==> src/rtl/fetch_unit.sv <==
// Instruction-fetch stage: owns the PC, issues word reads over a variable-latency
// handshake, holds each instruction until decode accepts it, then picks the next PC.
module fetch_unit #(
  parameter int                    ADDR_WIDTH = 16,
  parameter int                    DATA_WIDTH = 16,
  parameter logic [ADDR_WIDTH-1:0] RESET_ADDR = '0
) (
  input  logic                  clk,
  input  logic                  reset_n,
  output logic                  mem_rd_en,
  output logic [ADDR_WIDTH-1:0] mem_addr,
  input  logic [DATA_WIDTH-1:0] mem_rd_data,
  input  logic                  mem_rd_valid,
  output logic [DATA_WIDTH-1:0] instr,
  output logic                  instr_valid,
  input  logic                  instr_ready,
  output logic [ADDR_WIDTH-1:0] pc,
  input  logic                  jump_en,
  input  logic [ADDR_WIDTH-1:0] jump_addr,
  input  logic                  branch_en,
  input  logic [7:0]            branch_disp
);

  typedef enum logic {
    FETCH = 1'b0,
    HOLD  = 1'b1
  } state_t;

  state_t                state_q, state_d;
  logic [ADDR_WIDTH-1:0] pc_q, pc_d;
  logic                  rd_en_q, rd_en_d;
  logic [DATA_WIDTH-1:0] instr_q, instr_d;
  logic                  valid_q, valid_d;
  logic [ADDR_WIDTH-1:0] next_pc;
  logic [ADDR_WIDTH-1:0] disp_ext;

  assign disp_ext = {{(ADDR_WIDTH-8){branch_disp[7]}}, branch_disp};

  // Redirect inputs are only consulted through next_pc, which is only taken on the handshake.
  always_comb begin
    if (jump_en)
      next_pc = jump_addr;
    else if (branch_en)
      next_pc = pc_q + disp_ext;
    else
      next_pc = pc_q + ADDR_WIDTH'(1);
  end

  // NOTE: every variable gets its hold value first so no path through the case infers a latch.
  always_comb begin
    state_d = state_q;
    pc_d    = pc_q;
    rd_en_d = rd_en_q;
    instr_d = instr_q;
    valid_d = valid_q;
    case (state_q)
      FETCH: begin
        // rd_en low in FETCH only happens in the startup cycle after reset; any response then is stale.
        if (!rd_en_q) begin
          rd_en_d = 1'b1;
        end else if (mem_rd_valid) begin
          instr_d = mem_rd_data;
          valid_d = 1'b1;
          rd_en_d = 1'b0;
          state_d = HOLD;
        end
      end
      HOLD: begin
        if (instr_ready) begin
          pc_d    = next_pc;
          valid_d = 1'b0;
          rd_en_d = 1'b1;
          state_d = FETCH;
        end
      end
      default: state_d = FETCH;
    endcase
  end

  // NOTE: non-blocking assignments so every register samples the pre-edge values together.
  always_ff @(posedge clk or negedge reset_n) begin
    if (!reset_n) begin
      state_q <= FETCH;
      pc_q    <= RESET_ADDR;
      rd_en_q <= 1'b0;
      instr_q <= '0;
      valid_q <= 1'b0;
    end else begin
      state_q <= state_d;
      pc_q    <= pc_d;
      rd_en_q <= rd_en_d;
      instr_q <= instr_d;
      valid_q <= valid_d;
    end
  end

  assign mem_rd_en   = rd_en_q;
  assign mem_addr    = pc_q;
  assign pc          = pc_q;
  assign instr       = instr_q;
  assign instr_valid = valid_q;

endmodule

==> config.mk <==
export PLATFORM = ihp-sg13g2
export DESIGN_NAME = fetch_unit
export DESIGN_NICKNAME = d
export VERILOG_FILES = /design/src/rtl/fetch_unit.sv
export SDC_FILE = /design/constraint.sdc
export NUM_CORES = 1
export LEC_CHECK = 0
export BUFFER_PORTS_ARGS = -buffer_cell sg13g2_buf_2
export CAP_MARGIN = 25
export CORE_ASPECT_RATIO = 0.6
export CORE_MARGIN = 22
export CORE_UTILIZATION = 50
export CTS_BUF_LIST = sg13g2_buf_8 sg13g2_buf_16
export CTS_CLUSTER_DIAMETER = 50
export DETAILED_ROUTE_END_ITERATION = 8
export PLACE_DENSITY = 0.79
export SYNTH_ARGS = -nofsm -noshare
export SYNTH_HDL_FRONTEND = slang
export SYNTH_SLANG_ARGS = --single-unit
==> constraint.sdc <==
create_clock -name clk -period 2.2 [get_ports clk]
set_input_delay 0.66 -clock clk [delete_from_list [all_inputs] [get_ports clk]]
set_output_delay 0.66 -clock clk [all_outputs]
set_load 0.05 [all_outputs]
==> results.md, run 1 <==
- Of the total power, combinational logic draws 0.498.
- After detailed routing, the number of remaining DRC violations is 0.
- The via count of the first global-routing pass was 2756.
- The switching component of the power is approximately 1.6 mW.
- The via density per instance is between 6 and 7.
- The flow ran to the end, and the final reports show no timing, DRC or antenna violations.
- The most area-hungry cell type in the Yosys netlist is sg13g2_dfrbpq_1.
- The depth of the CTS H-tree is 3.
- Global routing finished with a remaining overflow of 0.
- The number of optimization iterations in the first detailed-route pass is 4.
- The full die area is 20170 um^2.
- The path class of the lowest-slack min-delay path is flop to flop.
- The number of antenna violations at the first check in global routing is 0.
- The final core utilization is 0.6379.
- The leakage power is between 200 and 250 nW.
- Synthesis instantiated 32 different standard cells from the library.
- The CTS sink count is 35.
- The y dimension of the die is 119.2 um.
- The critical path capture point type is a flop.
- The layout has 480 filler cells.
- The chip width is 169.3 um.
- The worst-case IR drop observed on VDD is between 8 and 9 mV.
- The initial utilization of the core area, before any placement, comes to 0.5251.
- The multi-input combinational cell area is ~2500 um^2.
- The portion of the post-synthesis area used by sequential elements is 0.3643.
- The average instance in the mapped netlist occupies approximately 15 um^2.
- The number of CTS-inserted buffers is 9.
- The area fraction of the dominant cell type after synthesis is 0.3643.
- Setup repair after global routing left no endpoint under its margin.
- Across all layers, the routed design uses 2779 vias.
- Of all nets on the critical path, the largest fanout is 7.
- At the worst endpoint, the required time is 2.24 ns.
- The hold violation count in the final report is 0.
- The kind of start point of the critical path is a primary input.
- The total detailed-routing wirelength is between 10 and 15 mm.
- The cell-internal power is about 2.2 mW.
- The number of pins with negative max-slew slack in the final report is 0.
- Port buffering added 95 buffers.
- After detailed routing, the average wire length per cell comes to approximately 28 um.
- The number of gates resized after CTS was 0.
- Counting I/O delays and the setup requirement, the final critical path takes 1.982 ns.
- The startpoint-to-endpoint class of the critical path is primary input to flop.
- TritonCTS built the clock tree.
- The register share of total power is 0.375.
- Once detailed placement completed, the half-perimeter wirelength came to about 10 mm.
- The Metal2 wire length is 6.237 mm.
- The insertion delay of the later-clocked pin in the worst-skew pair is 0.17 ns.
- The number of placed instances, taps included, is ~420.
- The wire length on Metal4 is 334 um.
- After clock tree synthesis, the clock-pin slew on the worst setup and hold paths is 0.03 ns.
- The tool flagged a number of max-cap violations equal to 0.
- Once layout is done, the placed cells without fillers occupy between 5000 and 6000 um^2.
- Yosys attributes the largest share of cell area to sg13g2_dfrbpq_1 (36%), sg13g2_mux2_1 (7.3%), sg13g2_o21ai_1 (5.0%).
- The number of primary I/O pins is 96.
- Overall power consumption after layout is estimated at 3.797 mW.
- The minimum setup slack in the final design is ~0.22 ns.
- The total negative slack for setup checks is 0 ns.
- The area inside the core boundary is 8963 um^2.
- For this run, the number of Yosys warnings is 1.
- The post-route antenna net violation count is 0.
- The number of nets in the layout is between 400 and 500.
- After detailed routing, the Metal3 layer carries approximately 5.5 mm of wire.
- In the finished design, the share of the clock period the worst path needs comes to 0.9007.
- The number of buffers added for setup after CTS is 0.
- The number of standard cells after synthesis is 324.
- The tree is rooted in a sg13g2_buf_8.
- The layout cell share with drive strength beyond 1 is 0.2477.
- The highest attainable clock frequency is around 0.50 GHz.
- Counting every net in the synthesized netlist gives 370.
- At the pin with the least slew margin, the transition time is between 0.3 and 0.4 ns.
- The area growth from synthesis to layout is 21.47%.
- The data arrival time at the worst-slack endpoint is around 2.0 ns.
- Counting flops and latches in the post-synthesis netlist gives 35.
- The mapped cell area is ~4700 um^2.
- Entering global routing, the biggest net connects 9 pins.
- No sink is reached through more buffers than the 2 on the longest clock path.
- The first-pass GRT wire length is between 15 and 20 mm.
- At the end of routability-driven placement, the weighted congestion stood at 0.5486.
- The max-fanout violation count is 0.
- The site row count is 19.
- The clock group share of total power is 0.127.
- The pre-CTS setup slack is 0.07637 ns.
- The final setup violation count is 0.
- In the layout the commonest cells are sg13g2_buf_2 (95), sg13g2_buf_1 (42), sg13g2_dfrbpq_1 (35).
- The sequential cells in the finished layout cover a total of about 1700 um^2.
- The final cell count without fillers is ~440.
- For this design the ratio of total power to cell area is 664.2 nW/um^2.
- 0 antenna diodes ended up in the layout.
- Across all hold checks on the routed design, the worst slack comes to 0.3139 ns.
- The clock skew after layout is between 0.002 and 0.003 ns.
- The most frequent standard cell in the layout excluding fill and tap cells is sg13g2_buf_2.
- The violation count after the first detailed-route iteration is 190.
- Tap insertion was completed with 0 tapcells.
- For this run, the total global-route usage over all layers was measured as 0.07908.
- The number of hold buffers added after cts is 0.
- Summing all placed instances gives a cell area of roughly 5500 um^2.
- The fraction of power spent switching nets is 0.4304.
- Headroom to the max-slew limit came out at 0.8687.
## cells in the mapped netlist
cell              n
sg13g2_buf_8      2
sg13g2_nand3_1   16
sg13g2_and2_2     2
sg13g2_nor4_1    11
sg13g2_or3_1      3
sg13g2_and2_1    12
sg13g2_mux2_1    19
sg13g2_nor2b_1    2
sg13g2_nand2b_1   5
sg13g2_nand3b_1   7
sg13g2_nor3_1    11
sg13g2_o21ai_1   26
sg13g2_nand2_2    1
sg13g2_a22oi_1   11
sg13g2_inv_1     15
sg13g2_and3_1     5
sg13g2_nand4_1    8
sg13g2_buf_16     1
sg13g2_a21oi_1   22
sg13g2_xnor2_1    3
sg13g2_buf_1     28
sg13g2_dfrbpq_1  35
sg13g2_or4_1      5
sg13g2_or2_1      4
sg13g2_a221oi_1   8
sg13g2_buf_2      3
sg13g2_nor2_1    13
sg13g2_nor4_2     1
sg13g2_nand2_1   24
sg13g2_and4_1     3
sg13g2_buf_4      5
sg13g2_a21o_1    13
## sequential cells by signal (all words and copies together) (netlist names)
name,flops
mem_rd_en,1
instr,16
state_q,1
instr_valid,1
mem_addr,16
## layer usage
layer,global-route usage,vias up,share of wire
Metal3,0.1272,90,0.45
Metal2,0.1979,1279,0.52
Metal4,0,2,0.028
Metal5,0,-,0.00033
Metal1,-,1408,-
## worst max-delay path: stages
cell	delay, ns
sg13g2_buf_2	0.08
sg13g2_buf_1	0.16
sg13g2_a21oi_1	0.09
sg13g2_nor4_1	0.27
sg13g2_and4_1	0.27
sg13g2_and4_1	0.20
sg13g2_a21o_1	0.12
sg13g2_mux2_1	0.09
sg13g2_nand4_1	0.07
## power groups by stage
stage | clock network, mW | logic, mW | registers, mW
after global routing | 0.510 | 2.01 | 1.45
after CTS | 0.486 | 1.90 | 1.43
after global placement | 0 | 1.86 | 1.41
after floorplan | 0 | 0.961 | 1.88
after detailed placement | 0 | 1.89 | 1.43
final | 0.481 | 1.89 | 1.42
## final cells by class
type,instances,area share
timing repair buffer,137,0.2041
clock buffer,9,0.03713
sequential,35,0.2999
inverter,15,0.01428
multi-input combinational,235,0.4399
clock inverter,5,0.004760
## final timing paths
| kind | startpoint | to | slack (ns) | depth (start not counted) |
|---|---|---|---|---|
| worst min-delay path | instr[3]$_DFFE_PN0P_ | instr[3]$_DFFE_PN0P_ | 0.31 | 1 |
| worst min register to register | instr[3]$_DFFE_PN0P_ | instr[3]$_DFFE_PN0P_ | 0.31 | 1 |
| max in group asynchronous | reset_n | mem_addr[10]$_DFFE_PN0P_ | 1.16 | 2 |
| min in group asynchronous | reset_n | mem_addr[12]$_DFFE_PN0P_ | 0.72 | 1 |
| worst max register to register | mem_addr[0]$_DFFE_PN0P_ | mem_addr[10]$_DFFE_PN0P_ | 0.48 | 10 |
| worst max-delay path | branch_en | mem_addr[15]$_DFFE_PN0P_ | 0.22 | 9 |
## cells by family (layout without fill, tap and decap cells)
| kind of cell | count (synthesis) | after routing | synth area share |
|---|---|---|---|
| simple gates | 133 | 133 | 0.2741 |
| buf+inv | 54 | 166 | 0.1014 |
| compound gates | 80 | 80 | 0.1776 |
| flops | 35 | 35 | 0.3643 |
| xor+xnor | 3 | 3 | 0.009253 |
| mux | 19 | 19 | 0.07325 |
No activity file was read; power rests on OpenSTA's default activity.
==> run 2: changes to the inputs <==
--- a/config.mk
+++ b/config.mk
@@ -7,7 +7,7 @@
 export LEC_CHECK = 0
 export BUFFER_PORTS_ARGS = -buffer_cell sg13g2_buf_2
 export CAP_MARGIN = 25
-export CORE_ASPECT_RATIO = 0.6
+export CORE_ASPECT_RATIO = 1.5
 export CORE_MARGIN = 22
 export CORE_UTILIZATION = 50
 export CTS_BUF_LIST = sg13g2_buf_8 sg13g2_buf_16
==> results.md, run 2 (synthesized netlist as in run 1, its figures left out) <==
- Status: complete, no violations (unchanged).
- The number of primary I/O pins is 96 (unchanged).
- The critical path capture point type is a flop (unchanged).
- The post-route antenna net violation count is 0 (unchanged).
- The path class of the lowest-slack min-delay path is flop to flop (unchanged).
- Most frequent cells in the layout: sg13g2_buf_2 (99), sg13g2_dfrbpq_1 (35), sg13g2_buf_1 (35) (was sg13g2_buf_2 (95), sg13g2_buf_1 (42), sg13g2_dfrbpq_1 (35)).
- The most frequent standard cell in the layout excluding fill and tap cells is sg13g2_buf_2 (unchanged).
- The number of optimization iterations in the first detailed-route pass is 4 (unchanged).
- The top fanout value on the critical path came to 7 (unchanged).
- The insertion delay of the later-clocked pin in the worst-skew pair is 0.17 ns (about the same).
- The wire length on Metal4 is 741 um (was 334 um).
- The Metal2 wire length is 6.224 mm (was 6.237 mm).
- The number of CTS-inserted buffers came to 9 (unchanged).
- The worst stage delay on the critical path is 0.28 ns (was 0.27 ns).
- The number of buffers added for setup after CTS is 0 (unchanged).
- The number of port buffers is 95 (unchanged).
- The first-pass GRT wire length is 17.65 mm (was 18.52 mm).
- The number of hold buffers added after cts is 0 (unchanged).
- The power density over cell area came to 661.2 nW/um^2 (was 664.2 nW/um^2).
- The headroom to the max-slew limit came to 0.8805 (was 0.8687).
- The total negative slack for setup checks is 0 ns (unchanged).
- The count of unresolved DRC violations after routing is 0 (unchanged).
- The count of inserted antenna diode cells is 0 (unchanged).
- The CTS tree is built (unchanged).
- The clock tree buffer depth is 2 (unchanged).
- The full die area is 20060 um^2 (was 20170 um^2).
- The clock root buffer is sg13g2_buf_8 (unchanged).
- The required arrival time at the worst endpoint came to 2.25 ns (was 2.24 ns).
- The data arrival time at the worst-slack endpoint was 1.87 ns (was 2.02 ns).
- The startpoint-to-endpoint class of the critical path is primary input to flop (unchanged).
- The total power is 3.771 mW (was 3.797 mW).
- The number of pins with negative max-slew slack in the final report is 0 (unchanged).
- The hold violation count in the final report is 0 (unchanged).
- The CTS sink count is 35 (unchanged).
- The average wire length per cell after detail routing is 26.36 um (was 27.67 um).
- The quantity of gates resized following cts is 0 (unchanged).
- The number of nets in the layout is 476 (was 479).
- The minimum setup slack in the final design is 0.3796 ns (was 0.2184 ns).
- The routability-driven placement congestion ratio was 0.5569 (was 0.5486).
- Cells along the critical path: buf_2 > or2_1 > a21o_1 > a221oi_1 > or3_1 > a21oi_1 > nor4_1 > nand3b_1 (was buf_2 > buf_1 > a21oi_1 > nor4_1 > and4_1 > and4_1 > a21o_1 > mux2_1 > nand4_1).
- The site row count came to 31 (was 19).
- The y dimension of the die came to 162.8 um (was 119.2 um).
- The clock transition at the registers of the reported paths is 0.03 ns (about the same).
- The number of fill cells in the layout came to 512 (was 480).
- The tap cell count was 0 (unchanged).
- The critical path buffer and inverter count is 1 (was 2).
- The area inside the core boundary came to 9224 um^2 (was 8963 um^2).
- The total cell area at the placement stage was 5463 um^2 (was 5478 um^2).
- The total length of routed Metal3 wires is 4.439 mm (was 5.485 mm).
- The depth of the CTS H-tree is 3 (unchanged).
- The final period utilization is 0.8274 (was 0.9007).
- The pre-CTS setup slack is 0.1906 ns (was 0.07637 ns).
- The vias after detailed routing came to 2722 (was 2779).
- The design area was 5703 um^2 (was 5717 um^2).
- The kind of start point of the critical path was a primary input (unchanged).
- The aggregate global routing overflow is 0 (unchanged).
- The cell with the biggest individual delay on the critical path is sg13g2_a221oi_1 (was sg13g2_nor4_1).
- The gate family responsible for the most delay along the worst path was simple AND/OR/NAND/NOR gates (unchanged).
- The HPWL after detailed placement is 9.387 mm (was 9.918 mm).
- The via count of the first global-routing pass is 2629 (was 2756).
- The leakage power is 250.7 nW (was 237.3 nW).
- The via density per instance came to 6.286 (was 6.374).
- The top routing layer in use is Metal5 (unchanged).
- The violation count after the first detailed-route iteration is 177 (was 190).
- The pin count of the biggest net entering global routing was 9 (unchanged).
- The peak supply drop is 10.36 mV (was 8.100 mV).
- The layout cell share with drive strength beyond 1 came to 0.2587 (was 0.2477).
- The clock skew after layout is 0.004676 ns (was 0.002586 ns).
- The signed area change from the synthesized netlist to the final layout is 21.16% (was 21.47%).
- The chip width is 123.2 um (was 169.3 um).
- The post-route minimum period is 1.820 ns (was 1.982 ns).
- The total detailed-routing wirelength came to 11.41 mm (was 12.06 mm).
- The initial core utilization is 0.5102 (was 0.5251).
- Unrepaired setup endpoints after global routing: false (unchanged).
- The max-fanout violation count is 0 (unchanged).
- The aggregate global-route resource usage was 0.07879 (was 0.07908).
- The number of maximum-capacitance violations was 0 (unchanged).
- The final setup violation count is 0 (unchanged).
- The highest attainable clock frequency came to 0.5493 GHz (was 0.5046 GHz).
- The number of antenna violations at the first check in global routing is 0 (unchanged).
- The transition time at the pin with the least slew margin came to 0.2996 ns (was 0.3291 ns).
[run 2: final timing paths]
path,from,slack (ns),depth (start not counted),end
worst min register to register,instr_valid$_DFFE_PN0P_,0.31,1,instr_valid$_DFFE_PN0P_
worst max-delay path,branch_disp[4],0.38,8,mem_addr[7]$_DFFE_PN0P_
worst min-delay path,instr_valid$_DFFE_PN0P_,0.31,1,instr_valid$_DFFE_PN0P_
worst max register to register,mem_addr[5]$_DFFE_PN0P_,0.57,8,mem_addr[15]$_DFFE_PN0P_
max in group asynchronous,reset_n,0.99,3,state_q$_DFF_PN0_
min in group asynchronous,reset_n,0.74,1,mem_addr[9]$_DFFE_PN0P_
[run 2: final cells by class]
type,count,area [um^2],area share
Clock buffer,9,212.3,0.03723
Clock inverter,5,27.22,0.004773
Inverter,15,81.65,0.01432
Multi-Input combinational cell,235,2515,0.4410
Sequential cell,35,1715,0.3007
Timing Repair Buffer,134,1152,0.2020
[run 2: through the flow]
stage,util,hold slack [ns],cells
after detailed placement,0.5923,0.3022,419
after global placement,0.5923,0.2996,419
final,0.6182,0.3089,433
after floorplan,-,0.3102,324
after global routing,0.6182,0.3185,433
after CTS,0.6182,0.3109,433
[run 2: worst register-to-register path: cells and delay by family (launching register included)]
kind	cells	stage delay, ns
AO/OA/AOI/OAI	2	0.23
buffers and inverters	1	0.19
flip-flops	1	0.25
multiplexers	1	0.10
AND/OR/NAND/NOR	4	0.72
[run 2: per-layer routing]
layer / global-route usage / up-vias
Metal2: 0.2294 / 1201
Metal4: 0.002398 / 2
Metal1: - / 1408
Metal3: 0.1021 / 111
Metal5: 0 / -
[run 2: where the power goes]
part / internal (mW) / switching, mW
Combinational: 0.601 / 1.27
Clock: 0.306 / 0.176
Sequential: 1.25 / 0.167
Total: 2.16 / 1.61
==> run 3: changes to the inputs <==
--- a/config.mk
+++ b/config.mk
@@ -9,11 +9,11 @@
 export CAP_MARGIN = 25
 export CORE_ASPECT_RATIO = 1.5
 export CORE_MARGIN = 22
-export CORE_UTILIZATION = 50
+export CORE_UTILIZATION = 48
 export CTS_BUF_LIST = sg13g2_buf_8 sg13g2_buf_16
 export CTS_CLUSTER_DIAMETER = 50
 export DETAILED_ROUTE_END_ITERATION = 8
-export PLACE_DENSITY = 0.79
+export PLACE_DENSITY = 0.8
 export SYNTH_ARGS = -nofsm -noshare
 export SYNTH_HDL_FRONTEND = slang
 export SYNTH_SLANG_ARGS = --single-unit
==> constraint.sdc (replaced) <==
create_clock -name clk -period 1.6 [get_ports clk]
set_input_delay 0.48 -clock clk [delete_from_list [all_inputs] [get_ports clk]]
set_output_delay 0.48 -clock clk [all_outputs]
set_load 0.05 [all_outputs]
==> results.md, run 3 (synthesized netlist as in run 1, its figures left out) <==
- The setup slack of the worst register-to-register path was 0.11 ns (was 0.57 ns).
- The number of nets in the layout is 524 (was 476).
- The via density per instance was 6.048 (was 6.286).
- The transition time at the pin with the least slew margin was 0.2431 ns (was 0.2996 ns).
- The clock tree buffer depth is 2 (unchanged).
- The CTS tree is built (unchanged).
- The depth of the CTS H-tree is 3 (unchanged).
- The routability-driven placement congestion ratio was 0.5660 (was 0.5569).
- The final period utilization is 0.9702.
- The full die area is 20630 um^2 (was 20060 um^2).
- The fraction of power spent switching nets is 0.4296 (was 0.4270).
- The CTS sink count is 35 (unchanged).
- The launch point of the worst hold path is instr_valid$_DFFE_PN0P_ (unchanged).
- The required arrival time at the worst endpoint is 1.64 ns (was 2.25 ns).
- The worst stage delay on the critical path is 0.19 ns (was 0.28 ns).
- The number of optimization iterations in the first detailed-route pass is 4 (unchanged).
- The signed area change from the synthesized netlist to the final layout is 31.73% (was 21.16%).
- The critical path capture point type is a flop (unchanged).
- The aggregate global-route resource usage is 0.08373 (was 0.07879).
- The clock skew after layout is 0.006748 ns (was 0.004676 ns).
- The instance count after placement with tap cells included is 463 (was 419).
- Cells along the critical path: buf_2 > and2_2 > a21o_1 > a221oi_1 > buf_2 > buf_2 > nor3_2 > a221oi_1 > a21o_1 > a22oi_1 (was buf_2 > or2_1 > a21o_1 > a221oi_1 > or3_1 > a21oi_1 > nor4_1 > nand3b_1).
- The launching point of the worst reg2reg path is mem_addr[5]$_DFFE_PN0P_ (unchanged).
- The average wire length per cell after detail routing is 26.16 um (was 26.36 um).
- The chip width is 124.9 um (was 123.2 um).
- The switching component of the power is 2.324 mW (was 1.610 mW).
- The headroom to the max-slew limit came to 0.9030 (was 0.8805).
- The tap cell count is 0 (unchanged).
- The number of CTS-inserted buffers came to 9 (unchanged).
- The HPWL after detailed placement is 9.798 mm (was 9.387 mm).
- The pin count of the biggest net entering global routing is 9 (unchanged).
- The startpoint-to-endpoint class of the critical path is primary input to flop (unchanged).
- The final setup violation count is 0 (unchanged).
- The insertion delay of the later-clocked pin in the worst-skew pair came to 0.17 ns (about the same).
- The initial core utilization is 0.4981 (was 0.5102).
- The y dimension of the die is 165.3 um (was 162.8 um).
- The data arrival time at the worst-slack endpoint is 1.59 ns (was 1.87 ns).
- The site row count is 31 (unchanged).
- The number of maximum-capacitance violations is 0 (unchanged).
- The final cell count without fillers is 481 (was 433).
- The post-route minimum period is between 1.5 and 2 ns.
- The violation count after the first detailed-route iteration came to 267 (was 177).
- The number of primary I/O pins is 96 (unchanged).
- The clock transition at the registers of the reported paths is 0.03 ns (about the same).
- The most frequent standard cell in the layout excluding fill and tap cells is sg13g2_buf_2 (unchanged).
- The via count of the first global-routing pass came to 2814 (was 2629).
- The first-pass GRT wire length was 19.01 mm (was 17.65 mm).
- The number of pins with negative max-slew slack in the final report is 0 (unchanged).
- The layout cell share with drive strength beyond 1 is 0.2744 (was 0.2587).
- The hold violation count in the final report came to 0 (unchanged).
- The post-route antenna net violation count is 0 (unchanged).
- The count of unresolved DRC violations after routing is 0 (unchanged).
- The endpoint of the lowest-slack register-to-register path is mem_addr[9]$_DFFE_PN0P_ (was mem_addr[15]$_DFFE_PN0P_).
- The peak supply drop was 6.835 mV (was 10.36 mV).
- The dominant cell type by count on the critical path is sg13g2_buf_2.
- Most frequent cells in the layout: sg13g2_buf_2 (104), sg13g2_buf_1 (73), sg13g2_dfrbpq_1 (35) (was sg13g2_buf_2 (99), sg13g2_dfrbpq_1 (35), sg13g2_buf_1 (35)).
- The register share of total power is 0.364 (was 0.376).
- The clock root buffer is sg13g2_buf_8 (unchanged).
- The depth of the worst register-to-register path came to 9 (was 8).
- The kind of start point of the critical path is a primary input (unchanged).
- The power density over cell area is 872.4 nW/um^2 (was 661.2 nW/um^2).
- The leakage power came to 242.5 nW (was 250.7 nW).
- The top fanout value on the critical path came to 4 (was 7).
- The total negative slack for setup checks is 0 ns (unchanged).
- Static timing analysis puts the maximum clock frequency at between 0.6 and 0.7 GHz.
- The number of fill cells in the layout came to 495 (was 512).
- The path class of the lowest-slack min-delay path is flop to flop (unchanged).
- The area inside the core boundary is 9449 um^2 (was 9224 um^2).
- The cell with the biggest individual delay on the critical path is sg13g2_a221oi_1 (unchanged).
- The max-fanout violation count is 0 (unchanged).
- The share of power burned in combinational logic is 0.508 (was 0.496).
- The destination of the worst hold path is instr_valid$_DFFE_PN0P_ (unchanged).
- The aggregate global routing overflow came to 0 (unchanged).
- The number of port buffers is 95 (unchanged).
- The vias after detailed routing is 2909 (was 2722).
- The hold path depth is 1 (unchanged).
- The total detailed-routing wirelength came to 12.59 mm (was 11.41 mm).
- The cell-internal power came to 3.085 mW (was 2.160 mW).
- Status: complete, no violations (unchanged).
- The count of inserted antenna diode cells is 0 (unchanged).
- The number of antenna violations at the first check in global routing came to 0 (unchanged).
- The clock group share of total power is 0.128 (about the same).
[run 3: cell count changes in the layout (fill, tap and decap cells not counted), moves of 2 or more]
cell and change:
sg13g2_nor4_1 -4, sg13g2_nor4_2 +4, sg13g2_buf_8 +4, sg13g2_buf_1 +38, sg13g2_buf_2 +5, sg13g2_nor3_1 -2
sg13g2_nor3_2 +2
[run 3: metal layers]
| metal | routed length [um] | GRT usage | up-vias |
|---|---|---|---|
| Metal5 | 3 | 0 | - |
| Metal4 | 810 | 0.003070 | 2 |
| Metal3 | 5028 | 0.1128 | 113 |
| Metal1 | - | - | 1500 |
| Metal2 | 6743 | 0.2376 | 1294 |
[run 3: worst max-delay path by stage]
stage / startpoint / endpoint / slack, ns / depth (start not counted)
floorplan: branch_en / mem_addr[4]$_DFFE_PN0P_ / 0.01 / 10
global placement: branch_en / mem_addr[4]$_DFFE_PN0P_ / -0.09 / 10
detailed placement: branch_en / mem_addr[4]$_DFFE_PN0P_ / -0.13 / 10
CTS: branch_disp[4] / mem_addr[11]$_DFFE_PN0P_ / 0.05 / 9
global route: branch_disp[3] / mem_addr[9]$_DFFE_PN0P_ / -0.05 / 10
finish: branch_disp[3] / mem_addr[9]$_DFFE_PN0P_ / 0.05 / 10
[run 3: per-stage QoR]
stage / power (mW) / hold WS, ns / setup WS [ns] / util / area [um^2]
finish: 5.409 / 0.3086 / 0.04770 / 0.6561 / 6200
global route: 5.692 / 0.3172 / -0.04503 / 0.6561 / 6200
CTS: 5.402 / 0.3101 / 0.05095 / 0.6440 / 6086
detailed placement: 4.666 / 0.3018 / -0.1348 / 0.6187 / 5846
global placement: 4.610 / 0.3002 / -0.08946 / 0.6187 / 5846
floorplan: 3.902 / 0.3102 / 0.01001 / - / 4707
[run 3: what timing repair did]
item / in CTS / in global routing
resized for setup: 0 / 13
endpoints found under the setup margin: 0 / 9
hold buffers: 0 / 0
setup buffers: 0 / 4
[run 3: critical path: cells and delay by family]
kind | cells | cell delay [ns]
AO/OA/AOI/OAI | 5 | 0.68
buffers and inverters | 3 | 0.32
AND/OR/NAND/NOR | 2 | 0.12
[run 3: power groups by stage]
stage | clock network (mW) | logic, mW | registers, mW
3_3_place_gp | 0 | 2.66 | 1.95
3_5_place_dp | 0 | 2.70 | 1.97
2_1_floorplan | 0 | 1.32 | 2.58
4_1_cts | 0.701 | 2.73 | 1.97
5_1_grt | 0.733 | 2.94 | 2.02
6_report | 0.692 | 2.75 | 1.97
[run 3: final cells by class]
type | count | area, um^2 | area share
Multi-Input combinational cell | 235 | 2582 | 0.4164
Inverter | 15 | 81.65 | 0.01317
Clock inverter | 5 | 27.22 | 0.004390
Sequential cell | 35 | 1715 | 0.2766
Timing Repair Buffer | 182 | 1582 | 0.2552
Clock buffer | 9 | 212.3 | 0.03424
